==> src/rtl/riscv_mem_pkg.sv <==
// Shared types and widths for the unified memory port of the RISC-V core.
package riscv_mem_pkg;
    localparam int XLEN = 32;
    localparam int BE_W = 4;

    typedef enum logic {
        ARB_IDLE = 1'b0,
        ARB_BUSY = 1'b1
    } arb_state_e;

    typedef enum logic {
        OWN_IF = 1'b0,
        OWN_LS = 1'b1
    } owner_e;
endpackage

==> src/rtl/arb_timeout_counter.sv <==
// Counts memory wait cycles of the current transaction and flags when the
// abort limit is reached; a zero limit disables expiry entirely.
module arb_timeout_counter #(
    parameter int TIMEOUT = 255
) (
    input  logic clk,
    input  logic rst_n,
    input  logic clr_i,
    input  logic en_i,
    output logic expired_o
);
    localparam int CNT_W = (TIMEOUT < 1) ? 1 : $clog2(TIMEOUT + 1);
    localparam logic [CNT_W-1:0] LIMIT = CNT_W'(TIMEOUT);

    logic [CNT_W-1:0] wait_cnt_q, wait_cnt_d;

    // Holding at LIMIT keeps the counter from wrapping if the owner stalls.
    always_comb begin
        wait_cnt_d = wait_cnt_q;
        if (clr_i) begin
            wait_cnt_d = '0;
        end else if (en_i && (wait_cnt_q != LIMIT)) begin
            wait_cnt_d = wait_cnt_q + CNT_W'(1);
        end
    end

    always_ff @(posedge clk or negedge rst_n) begin
        if (!rst_n) begin
            wait_cnt_q <= '0;
        end else begin
            wait_cnt_q <= wait_cnt_d;
        end
    end

    assign expired_o = (TIMEOUT != 0) && (wait_cnt_q == LIMIT);
endmodule

==> src/rtl/mem_port_arbiter.sv <==
// Arbitrates instruction fetch and load/store onto the single memory port,
// holds ownership until completion or timeout and routes the response back.
module mem_port_arbiter
    import riscv_mem_pkg::*;
#(
    parameter int DATA_PRIORITY = 1,
    parameter int STARVE_LIMIT  = 4,
    parameter int TIMEOUT       = 255
) (
    input  logic            clk,
    input  logic            rst_n,
    input  logic            if_req,
    input  logic [XLEN-1:0] if_addr,
    output logic            if_ack,
    input  logic            ls_req,
    input  logic            ls_we,
    input  logic [BE_W-1:0] ls_be,
    input  logic [XLEN-1:0] ls_addr,
    input  logic [XLEN-1:0] ls_wdata,
    output logic            ls_ack,
    output logic [XLEN-1:0] rdata,
    output logic            err,
    output logic            mem_valid,
    output logic            mem_we,
    output logic [BE_W-1:0] mem_be,
    output logic [XLEN-1:0] mem_addr,
    output logic [XLEN-1:0] mem_wdata,
    input  logic            mem_ready,
    input  logic [XLEN-1:0] mem_rdata,
    output logic            mem_sel,
    output logic            busy
);
    localparam logic [3:0] STARVE_MAX = 4'(STARVE_LIMIT);

    arb_state_e      state_q, state_d;
    owner_e          sel_q, sel_d;
    logic [3:0]      starve_q, starve_d;
    logic            we_q, we_d;
    logic [BE_W-1:0] be_q, be_d;
    logic [XLEN-1:0] addr_q, addr_d;
    logic [XLEN-1:0] wdata_q, wdata_d;

    logic in_busy, expired, done, abort, ack, grant_ls;

    assign in_busy = (state_q == ARB_BUSY);
    assign done    = in_busy & mem_ready;
    assign abort   = in_busy & expired & ~mem_ready;
    assign ack     = done | abort;

    arb_timeout_counter #(
        .TIMEOUT (TIMEOUT)
    ) u_timeout (
        .clk       (clk),
        .rst_n     (rst_n),
        .clr_i     (~in_busy),
        .en_i      (in_busy & ~mem_ready),
        .expired_o (expired)
    );

    // sel_q doubles as the last owner for round-robin: both reset to IF.
    always_comb begin
        if (DATA_PRIORITY != 0) begin
            grant_ls = ls_req & ~(if_req & (starve_q == STARVE_MAX));
        end else begin
            grant_ls = ls_req & (~if_req | (sel_q == OWN_IF));
        end
    end

    always_comb begin
        state_d  = state_q;
        sel_d    = sel_q;
        starve_d = starve_q;
        we_d     = we_q;
        be_d     = be_q;
        addr_d   = addr_q;
        wdata_d  = wdata_q;
        case (state_q)
            ARB_IDLE: begin
                if (if_req | ls_req) begin
                    state_d = ARB_BUSY;
                    if (grant_ls) begin
                        sel_d   = OWN_LS;
                        we_d    = ls_we;
                        be_d    = ls_be;
                        addr_d  = ls_addr;
                        wdata_d = ls_wdata;
                        if (if_req && (starve_q != STARVE_MAX)) begin
                            starve_d = starve_q + 4'd1;
                        end
                    end else begin
                        sel_d    = OWN_IF;
                        we_d     = 1'b0;
                        be_d     = '1;
                        addr_d   = if_addr;
                        wdata_d  = '0;
                        starve_d = '0;
                    end
                end
            end
            ARB_BUSY: begin
                if (ack) begin
                    state_d = ARB_IDLE;
                end
            end
            default: state_d = ARB_IDLE;
        endcase
    end

    always_ff @(posedge clk or negedge rst_n) begin
        if (!rst_n) begin
            state_q  <= ARB_IDLE;
            sel_q    <= OWN_IF;
            starve_q <= '0;
            we_q     <= 1'b0;
            be_q     <= '0;
            addr_q   <= '0;
            wdata_q  <= '0;
        end else begin
            state_q  <= state_d;
            sel_q    <= sel_d;
            starve_q <= starve_d;
            we_q     <= we_d;
            be_q     <= be_d;
            addr_q   <= addr_d;
            wdata_q  <= wdata_d;
        end
    end

    assign mem_valid = in_busy;
    assign busy      = in_busy;
    assign mem_we    = we_q;
    assign mem_be    = be_q;
    assign mem_addr  = addr_q;
    assign mem_wdata = wdata_q;
    assign mem_sel   = sel_q;
    assign if_ack    = ack & (sel_q == OWN_IF);
    assign ls_ack    = ack & (sel_q == OWN_LS);
    assign err       = abort;
    assign rdata     = done ? mem_rdata : '0;
endmodule

==> config.mk <==
export PLATFORM = asap7
export DESIGN_NAME = mem_port_arbiter
export DESIGN_NICKNAME = d
export VERILOG_FILES = /design/src/rtl/riscv_mem_pkg.sv /design/src/rtl/arb_timeout_counter.sv /design/src/rtl/mem_port_arbiter.sv
export SDC_FILE = /design/constraint.sdc
export NUM_CORES = 1
export LEC_CHECK = 0
export BUFFER_PORTS_ARGS = -buffer_cell BUFx2_ASAP7_75t_R
export CORE_ASPECT_RATIO = 2
export CORE_MARGIN = 1.2
export CORE_UTILIZATION = 43
export CORNER = BC
export DETAILED_ROUTE_END_ITERATION = 10
export PLACE_DENSITY = 0.85
export RECOVER_POWER = 25
export SYNTH_ARGS = -nofsm -noshare
export SYNTH_HDL_FRONTEND = slang
export SYNTH_SLANG_ARGS = --single-unit
==> constraint.sdc <==
# times in ps, capacitances in fF
create_clock -name clk -period 290 [get_ports clk]
set_input_delay 43.5 -clock clk [delete_from_list [all_inputs] [get_ports clk]]
set_output_delay 43.5 -clock clk [all_outputs]
set_load 5 [all_outputs]
==> results.yml, run 1 <==
worst_setup_path:
  cp_slowest_stage_delay_ps: 71
  path_max_fanout: 41
  required_ps: 247
  critPathBufInv: 3
  critPathKind: "reg2out"
  cpLargestDelayFamily: "buffers and inverters"
  worstPathArrival_ps: 229
  worstPathCellList: "INVx1, BUFx3, AND3x1, BUFx2"
  crit_path_end_kind: "primary output"
  startpoint: "busy"
  crit_slowest_cell: "DFFASRHQNx1"
  start_kind: "register"
  r2r-start: "busy"
synth:
  synth_area_um2: 62.1
  syn_inst: 426
  synthSimpleGateAreaFrac_pct: 14.1
  yosysSeqAreaShare_pct: 50.6
  avgSynthCellArea_um2: 0.146
  yosys_warnings: 1
  synth_cell_types: 31
  synth_comb_area_leader: "compound AO/OA/AOI/OAI gates"
  synthAdderAreaFrac_pct: 0
  ys_ff_latch: 83
  synth_xor_area_share_pct: 0.774
  synth_compound_area_share_pct: 23.4
detailed_routing:
  drt_iter0_drc: 103
  vias: 5372
  viasPerCell: 6.24
  ant_nets: 0
  drcViolationCount: 0
  drtPass1Iterations: 4
  wl_per_cell_um: 2.05
  routed_wl_um: 1760
grt:
  grt_pass1_vias: 5403
  grt_overflow: 0
  grt_first_pass_wirelength_um: 2730
  grt_use_total_pct: 10.1
  grt_max_degree: 59
cells_and_area:
  area_growth_pct: 39.1
  num_antenna_cells: 0
  multi_input_area_um2: 23.8
  mostFrequentLayoutCell: "BUFx2"
  fillers: 736
  final_cell_area_um2: 86.4
  final_cell_mix: "247 x BUFx2, 83 x DFFASRHQNx1, 83 x TIEHIx1"
  drive_gt1_share_pct: 48.4
  layout.nets: 871
  seqCellArea_um2: 31.5
clock_network:
  cts_buffer_depth: 2
  root_buffer: "BUFx4"
  cts.sinks: 83
  numCtsBuffers: 9
  cts.htree.levels: 3
  cts_hold_buf: 0
  cts_resized: 0
  cts_setup_buffers: 0
  clkTransAtPathRegs_ps: 19
  cts_tree: "built"
  clk_latency_ps: 48
floorplanning:
  io_pins: 245
  row_count: 62
  die_area_um2: 211
  start_util_pct: 44.1
  fp.dieH_um: 19.4
  die_x_um: 10.9
  core_um2: 141
worst_hold_path:
  hp-class: "in2reg"
  min_from: "ls_wdata[5]"
power_and_ir_drop:
  irDropWorstVdd_uv: 7090
  powerDensity_mw_per_mm2: 21300
  leakagePower_nw: 38.7
flow_run:
  maxCapViolations: 0
place:
  numPortBuffers: 244
  place_area_um2: 84.7
  routabilityCongestion: 0.619
  dpl.hpwl_um: 1430
timing:
  rsz0062_at_grt: "no"
  timing.final.crit_share_pct: 94.0
  skew_ps: 3.51
  finalSetupTns_ps: 0
  max_slew.worst_pin.slew_ps: 144
  maxSlewHeadroom_pct: 55.2
  setup_viol: 0
  drv_slew: 0
  timing.fmax_mhz: 3670
  hold_violations: 0
  period_minus_slack_ps: 273
outcome:
  outcome: "finished clean"
-- per-layer routing --
layer	part of all wire, %	wire length, um	vias to the layer above	track usage, %
M6	0	0	0	0
M7	0	0	-	0
M4	10	179	162	4.44
M2	27	483	2795	16.2
M1	-	-	1982	-
M3	51	906	433	21.4
M5	11	194	0	7.22
-- layout make-up --
class / count / area share [%]
clock inverters: 1 / 0.0843
well taps: 124 / 4.18
tie cells: 83 / 4.20
repair buffers: 252 / 21.5
clock buffers: 14 / 1.96
inverters: 82 / 4.15
flip-flops and latches: 83 / 36.4
multi-input cells: 222 / 27.5
-- flip-flops by register name, summed over array words and instances (netlist names) --
| name | cells |
|---|---|
| mem_addr | 32 |
| u_timeout.wait_cnt_q | 8 |
| mem_wdata | 32 |
| mem_sel | 1 |
| busy | 1 |
| mem_be | 4 |
| starve_q | 4 |
| mem_we | 1 |
-- path summary, 6_finish.rpt --
path / endpoint / slack [ps] / cells after the start
max in group asynchronous: mem_addr[29] / 195 / 2
min in group asynchronous: u_timeout.wait_cnt_q[0] / 10 / 1
worst max register to register: mem_addr[27] / 69 / 4
worst max-delay path: rdata[6] / 17 / 4
worst min-delay path: mem_wdata[5] / 8 / 2
worst min register to register: mem_sel / 42 / 1
-- metrics by stage --
stage	utilization [%]	hold WS, ps	total power (W)	cells	setup slack (ps)
global placement	60.1	40.9	0.00156	846	75.0
finish	61.3	8.20	0.00184	861	17.5
global route	61.3	5.08	0.00190	861	9.77
detailed placement	60.1	41.7	0.00157	846	73.6
CTS	61.3	7.13	0.00185	861	19.2
floorplan	-	26.6	0.00132	508	93.1
-- cells in the mapped netlist --
master        n  area share (%)
DFFASRHQNx1  83              51
INVx1        82             5.8
AO21x1       40             5.6
AND3x1       36             5.1
OA22x2       36             8.4
AND2x2       35             4.9
AO32x1       29             5.4
BUFx2        26             3.1
OR4x1         6            0.99
BUFx3         5            0.70
OAI21x1       5            0.94
AO32x2        4            0.84
BUFx4f        4            0.75
NOR2x1        4            0.56
BUFx6f        3            0.70
NAND2x1       3            0.42
OA21x2        3            0.49
OR3x1         3            0.42
XNOR2x2       3            0.77
AND4x1        2            0.33
AO21x2        2            0.33
OA211x2       2            0.38
OR2x2         2            0.28
AND5x1        1            0.19
AO31x2        1            0.38
AOI21x1       1            0.19
NAND3x2       1            0.47
NOR3x1        1            0.26
OA31x2        1            0.35
OR5x1         1            0.19
TIEHIx1       1           0.070
-- kinds of logic (layout without fill, tap and decap cells) --
family,after synthesis,count (layout)
flops,83,83
compound gates,124,124
xor+xnor,3,3
buf+inv,120,349
other cells,1,83
simple gates,95,95
-- worst reg2reg max path: stages, from the launching register on --
cell and delay, ps:
DFFASRHQNx1 72, OAI21x1 35, BUFx6f 29, AO21x1 62
OA22x2 19
-- where the power goes --
part / switching, W / total (W) / internal [W]
registers: 0.0000657 / 0.000645 / 0.000579
clock network: 0.000139 / 0.000280 / 0.000142
logic: 0.000550 / 0.000918 / 0.000368
Note: power is estimated with default switching activity, not from simulation.
==> inputs of run 2 (changes only) <==
PLACE_DENSITY = 0.82   (was 0.85)
SYNTH_HIERARCHICAL = 1   (was not set)
SYNTH_MINIMUM_KEEP_SIZE = 0   (was not set)
==> results.yml, run 2 <==
worst_setup_path:
  cp_slowest_stage_delay_ps: 72
  crit_path_end_kind: "primary output"
  critPathKind: "reg2out"
  start_kind: "register"
  worstPathArrival_ps: 227
  worstPathCellList: "INVx1, BUFx3, OA211x2, BUFx2"
  path_max_fanout: 36
  required_ps: 247
  crit_slowest_cell: "DFFASRHQNx1"
floorplanning:
  row_count: 70
  fp.dieH_um: 21.7
  die_x_um: 12.1
  start_util_pct: 44.3
  core_um2: 181
  io_pins: 245
  die_area_um2: 261
grt:
  grt_overflow: 0
  grt_first_pass_wirelength_um: 3300
  grt_pass1_vias: 6337
  grt_max_degree: 57
  grt_use_total_pct: 9.69
cells_and_area:
  area_growth_pct: 29.7
  num_antenna_cells: 0
  drive_gt1_share_pct: 46.4
  final_cell_mix: "248 x BUFx2, 86 x INVx1, 83 x DFFASRHQNx1, 83 x TIEHIx1"
  finalNonFillerCells: 984
  mostFrequentLayoutCell: "BUFx2"
  fillers: 935
  layout.nets: 978
  final_cell_area_um2: 104
place:
  dp_cells: 969
  routabilityCongestion: 0.550
  numPortBuffers: 244
  place_area_um2: 102
  dpl.hpwl_um: 1660
synth:
  ys_ff_latch: 83
  synthTopCellsByCount: "86 x INVx1, 83 x DFFASRHQNx1, 66 x AO32x1, 66 x OA31x2, 44 x BUFx2"
  async_flop_share_pct: 100
  synth_area_leader_cell: "DFFASRHQNx1"
  synth_area_um2: 80.1
  yosys-top-cells-area: "DFFASRHQNx1 39%, OA31x2 18%, AO32x1 9.6%"
  synth_top_area_share_pct: 39.3
  yosys_warnings: 33
  avgSynthCellArea_um2: 0.146
  synth_cell_types: 32
  yosysSeqAreaShare_pct: 39.3
  synth_ff_type: "DFFASRHQNx1"
  syn_inst: 549
  yosysMostFrequentCell: "INVx1"
clock_network:
  cts_tree: "built"
  cts_buffer_depth: 2
  cts.sinks: 83
  cts_hold_buf: 0
  clk_latency_ps: 48
  clkTransAtPathRegs_ps: 20
  cts_setup_buffers: 0
  root_buffer: "BUFx4"
  cts_resized: 0
  cts.htree.levels: 3
  numCtsBuffers: 9
power_and_ir_drop:
  irDropWorstVdd_uv: 7100
  intPower_w: 0.00125
  net-switching-power_w: 0.00110
  pwr-share-clk_pct: 11.7
  powerDensity_mw_per_mm2: 22600
  power.share.switching_pct: 46.8
  combPwrFrac_pct: 57.9
  leakagePower_nw: 47.3
  pwr-share-seq_pct: 30.4
timing:
  setup_viol: 0
  timing.final.crit_share_pct: 93.4
  hold_violations: 0
  timing.fmax_mhz: 3690
  drv_slew: 0
  finalSetupTns_ps: 0
  period_minus_slack_ps: 271
  maxSlewHeadroom_pct: 50.2
  skew_ps: 3.00
  max_slew.worst_pin.slew_ps: 159
  rsz0062_at_grt: "no"
detailed_routing:
  routed_wl_um: 2160
  wl_per_cell_um: 2.20
  ant_nets: 0
  drcViolationCount: 0
  drt_iter0_drc: 161
  viasPerCell: 6.76
  vias: 6653
  drtPass1Iterations: 4
outcome:
  outcome: "finished clean"
worst_hold_path:
  hp-class: "in2async"
flow_run:
  maxCapViolations: 0
==> run 2: cell types whose count changed in the layout (fill, tap and decap cells not counted), sizes merged, moves of 3 or more <==
cell   before  now
AO21       42    7
OA31        1   66
OA22       36    0
OA21        3    0
BUF       266  273
NAND2       3   36
AO32       33   66
AND4        2   36
OAI21       5    2
INV        83   90
AOI22       0    4
OR4         6    1
==> run 2: layer usage <==
layer	vias to the layer above	wire length, um	global-route usage [%]
M7	-	0	0
M3	491	1150	21.8
M1	2478	-	-
M6	0	0	0
M5	0	138	4.51
M2	3558	671	17.7
M4	126	198	2.78
==> run 2: final cells by class <==
cell class | count | area [um2] | area share (%)
inverters | 87 | 3.82 | 3.68
well taps | 140 | 4.08 | 3.93
tie cells | 83 | 3.63 | 3.49
flip-flops and latches | 83 | 31.5 | 30.3
clock buffers | 12 | 1.40 | 1.35
multi-input cells | 315 | 39.9 | 38.4
clock inverters | 3 | 0.262 | 0.253
repair buffers | 261 | 19.3 | 18.6
==> run 2: path summary, 6_finish.rpt <==
| path | from | end | slack, ps | depth (start not counted) |
|---|---|---|---|---|
| min | rst_n | mem_addr[10] | 6 | 1 |
| min reg2reg | mem_be[1] | mem_be[1] | 39 | 1 |
| max | busy | if_ack | 19 | 4 |
| max in group asynchronous | rst_n | mem_addr[27] | 192 | 2 |
| max reg2reg | busy | mem_addr[13] | 66 | 4 |
| min in group clk | ls_be[1] | mem_be[1] | 7 | 3 |
==> run 2: cells by family after synthesis <==
family,synth area share [%]
and+or+nand+nor,18.8
AOI/OAI and AO/OA,30.8
other,0.109
buffers and inverters,10.8
DFF,39.3
xor gates and xnor gates,0.218
==> run 2: critical path: cells and delay by family, from the launching register on <==
kind,cells,cell delay [ps]
buf+inv,3,65
compound gates,1,39
flops,1,72
==> run 2: through the flow <==
stage	worst slack [ps]	hold slack [ps]	total power, W	util (%)
5_1_grt	8.53	2.45	0.00242	57.5
4_1_cts	17.6	4.73	0.00235	57.6
6_report	19.1	5.73	0.00235	57.5
2_1_floorplan	82.3	26.6	0.00180	-
3_5_place_dp	71.5	38.8	0.00209	56.6
3_3_place_gp	72.3	38.1	0.00207	56.6
==> run 2: power by group through the flow <==
stage          clock network (W)  registers [W]  logic, W
5_1_grt                 0.000289       0.000721   0.00141
4_1_cts                 0.000278       0.000713   0.00136
3_3_place_gp                   0       0.000723   0.00135
2_1_floorplan                  0       0.000709   0.00109
3_5_place_dp                   0       0.000724   0.00136
6_report                0.000275       0.000713   0.00136
==> inputs of run 3 (changes only) <==
CELL_PAD_IN_SITES_DETAIL_PLACEMENT = 0   (was not set)
CELL_PAD_IN_SITES_GLOBAL_PLACEMENT = 1   (was not set)
CORE_UTILIZATION = 42   (was 43)
HOLD_SLACK_MARGIN = 8.0   (was not set)
PLACE_DENSITY = 0.95   (was 0.82)
==> results.yml, run 3 (synthesized netlist as in run 2, its figures left out) <==
cells_and_area:
  mostFrequentLayoutCell: "BUFx2"
  layout.nets: 1018
  final_cell_mix: "284 x BUFx2, 86 x INVx1, 83 x DFFASRHQNx1, 83 x TIEHIx1"
  area_growth_pct: 34.2
  drive_gt1_share_pct: 48.9
  finalNonFillerCells: 1027
  num_antenna_cells: 0
place:
  routabilityCongestion: 0.534
  place_ws_ps: 81.5
  numPortBuffers: 244
  dpl.hpwl_um: 1690
  dp_cells: 974
worst_setup_path:
  r2r_cells: 5
  crit_cells: 4
  crit_slowest_cell: "DFFASRHQNx1"
  critPathKind: "reg2out"
  crit_path_end_kind: "primary output"
  start_kind: "register"
  cpLargestDelayFamily: "simple AND/OR/NAND/NOR gates"
  path_max_fanout: 6
  cp_slowest_stage_delay_ps: 55
  worstPathCellList: "OR5x2, NOR2x2, OA211x2, BUFx2"
  worstPathArrival_ps: 206
  critPathBufInv: 1
  required_ps: 247
timing:
  skew_ps: 4.61
  drv_slew: 0
  period_minus_slack_ps: 250
  rsz0062_at_grt: "no"
  max_slew.worst_pin.slew_ps: 145
  finalSetupTns_ps: 0
  setup_viol: 0
  maxSlewHeadroom_pct: 54.7
  timing.final.crit_share_pct: 86.2
  final.setup.worst_slack_ps: 40.2
  timing.fmax_mhz: 4000
  hold_violations: 0
floorplanning:
  die_x_um: 12.2
  row_count: 71
  io_pins: 245
  core_um2: 186
  die_area_um2: 267
  start_util_pct: 43.0
  fp.dieH_um: 21.9
worst_hold_path:
  hp-class: "in2async"
clock_network:
  cts.sinks: 83
  cts_hold_buf: 37
  clk_latency_ps: 50
  cts.htree.levels: 3
  cts_buffer_depth: 2
  root_buffer: "BUFx4"
  numCtsBuffers: 9
  cts_setup_buffers: 0
  cts_tree: "built"
  clkTransAtPathRegs_ps: 21
  cts_resized: 0
outcome:
  outcome: "finished clean"
power_and_ir_drop:
  powerDensity_mw_per_mm2: 22300
  irDropWorstVdd_uv: 6610
  leakagePower_nw: 49.4
grt:
  grt_max_degree: 53
  grt_overflow: 0
  grt_first_pass_wirelength_um: 3410
  grt_use_total_pct: 9.89
  grt_pass1_vias: 6443
detailed_routing:
  drtPass1Iterations: 4
  vias: 6790
  drcViolationCount: 0
  drt_iter0_drc: 239
  wl_per_cell_um: 2.16
  viasPerCell: 6.61
  ant_nets: 0
  routed_wl_um: 2220
flow_run:
  maxCapViolations: 0
-- run 3: report_power, final --
part | internal [W] | switching [W]
logic | 0.000531 | 0.000852
clock network | 0.000134 | 0.000165
registers | 0.000610 | 0.000101
total | 0.00128 | 0.00112
-- run 3: area by class of cell --
| type | instances | area, um2 |
|---|---|---|
| Tap cell | 142 | 4.14 |
| Clock buffer | 11 | 1.39 |
| Multi-Input combinational cell | 315 | 39.9 |
| Tie cell | 83 | 3.63 |
| Clock inverter | 5 | 0.700 |
| Fill cell | 979 | 78.9 |
| Sequential cell | 83 | 31.5 |
| Timing Repair Buffer | 301 | 22.4 |
| Inverter | 87 | 3.82 |
-- run 3: stage by stage --
stage	hold slack, ps	total power [W]	area, um2	utilization (%)
after floorplan	26.6	0.00180	83.6	-
after global placement	38.1	0.00208	103	55.1
after detailed placement	38.7	0.00210	103	55.1
after CTS	15.8	0.00240	108	57.7
after global routing	15.3	0.00247	107	57.7
final	14.7	0.00239	107	57.7
-- run 3: final timing paths --
path                                          from            end  slack [ps]
max reg2reg                                   busy    mem_addr[9]          63
min in group clk                          ls_be[3]      mem_be[3]          18
max in group asynchronous                    rst_n   mem_addr[22]         189
max                        u_timeout/wait_cnt_q[4]         ls_ack          40
min                                          rst_n  mem_wdata[25]          15
min reg2reg                              mem_be[0]      mem_be[0]          39
-- run 3: metal layers --
layer  up-vias  GRT usage, %  routed length (um)
M5           2          4.14                 128
M7           -             0                   0
M6           2             0                   0
M3         508          22.1                1200
M4         114          2.85                 231
M1        2558             -                   -
M2        3606          18.8                 659
-- run 3: worst reg2reg max path: stages, from the launching register on --
cell	delay [ps]
DFFASRHQNx1	47
BUFx6f	27
OAI21x1	26
BUFx6f	23
NAND2x1	68
OA31x2	24
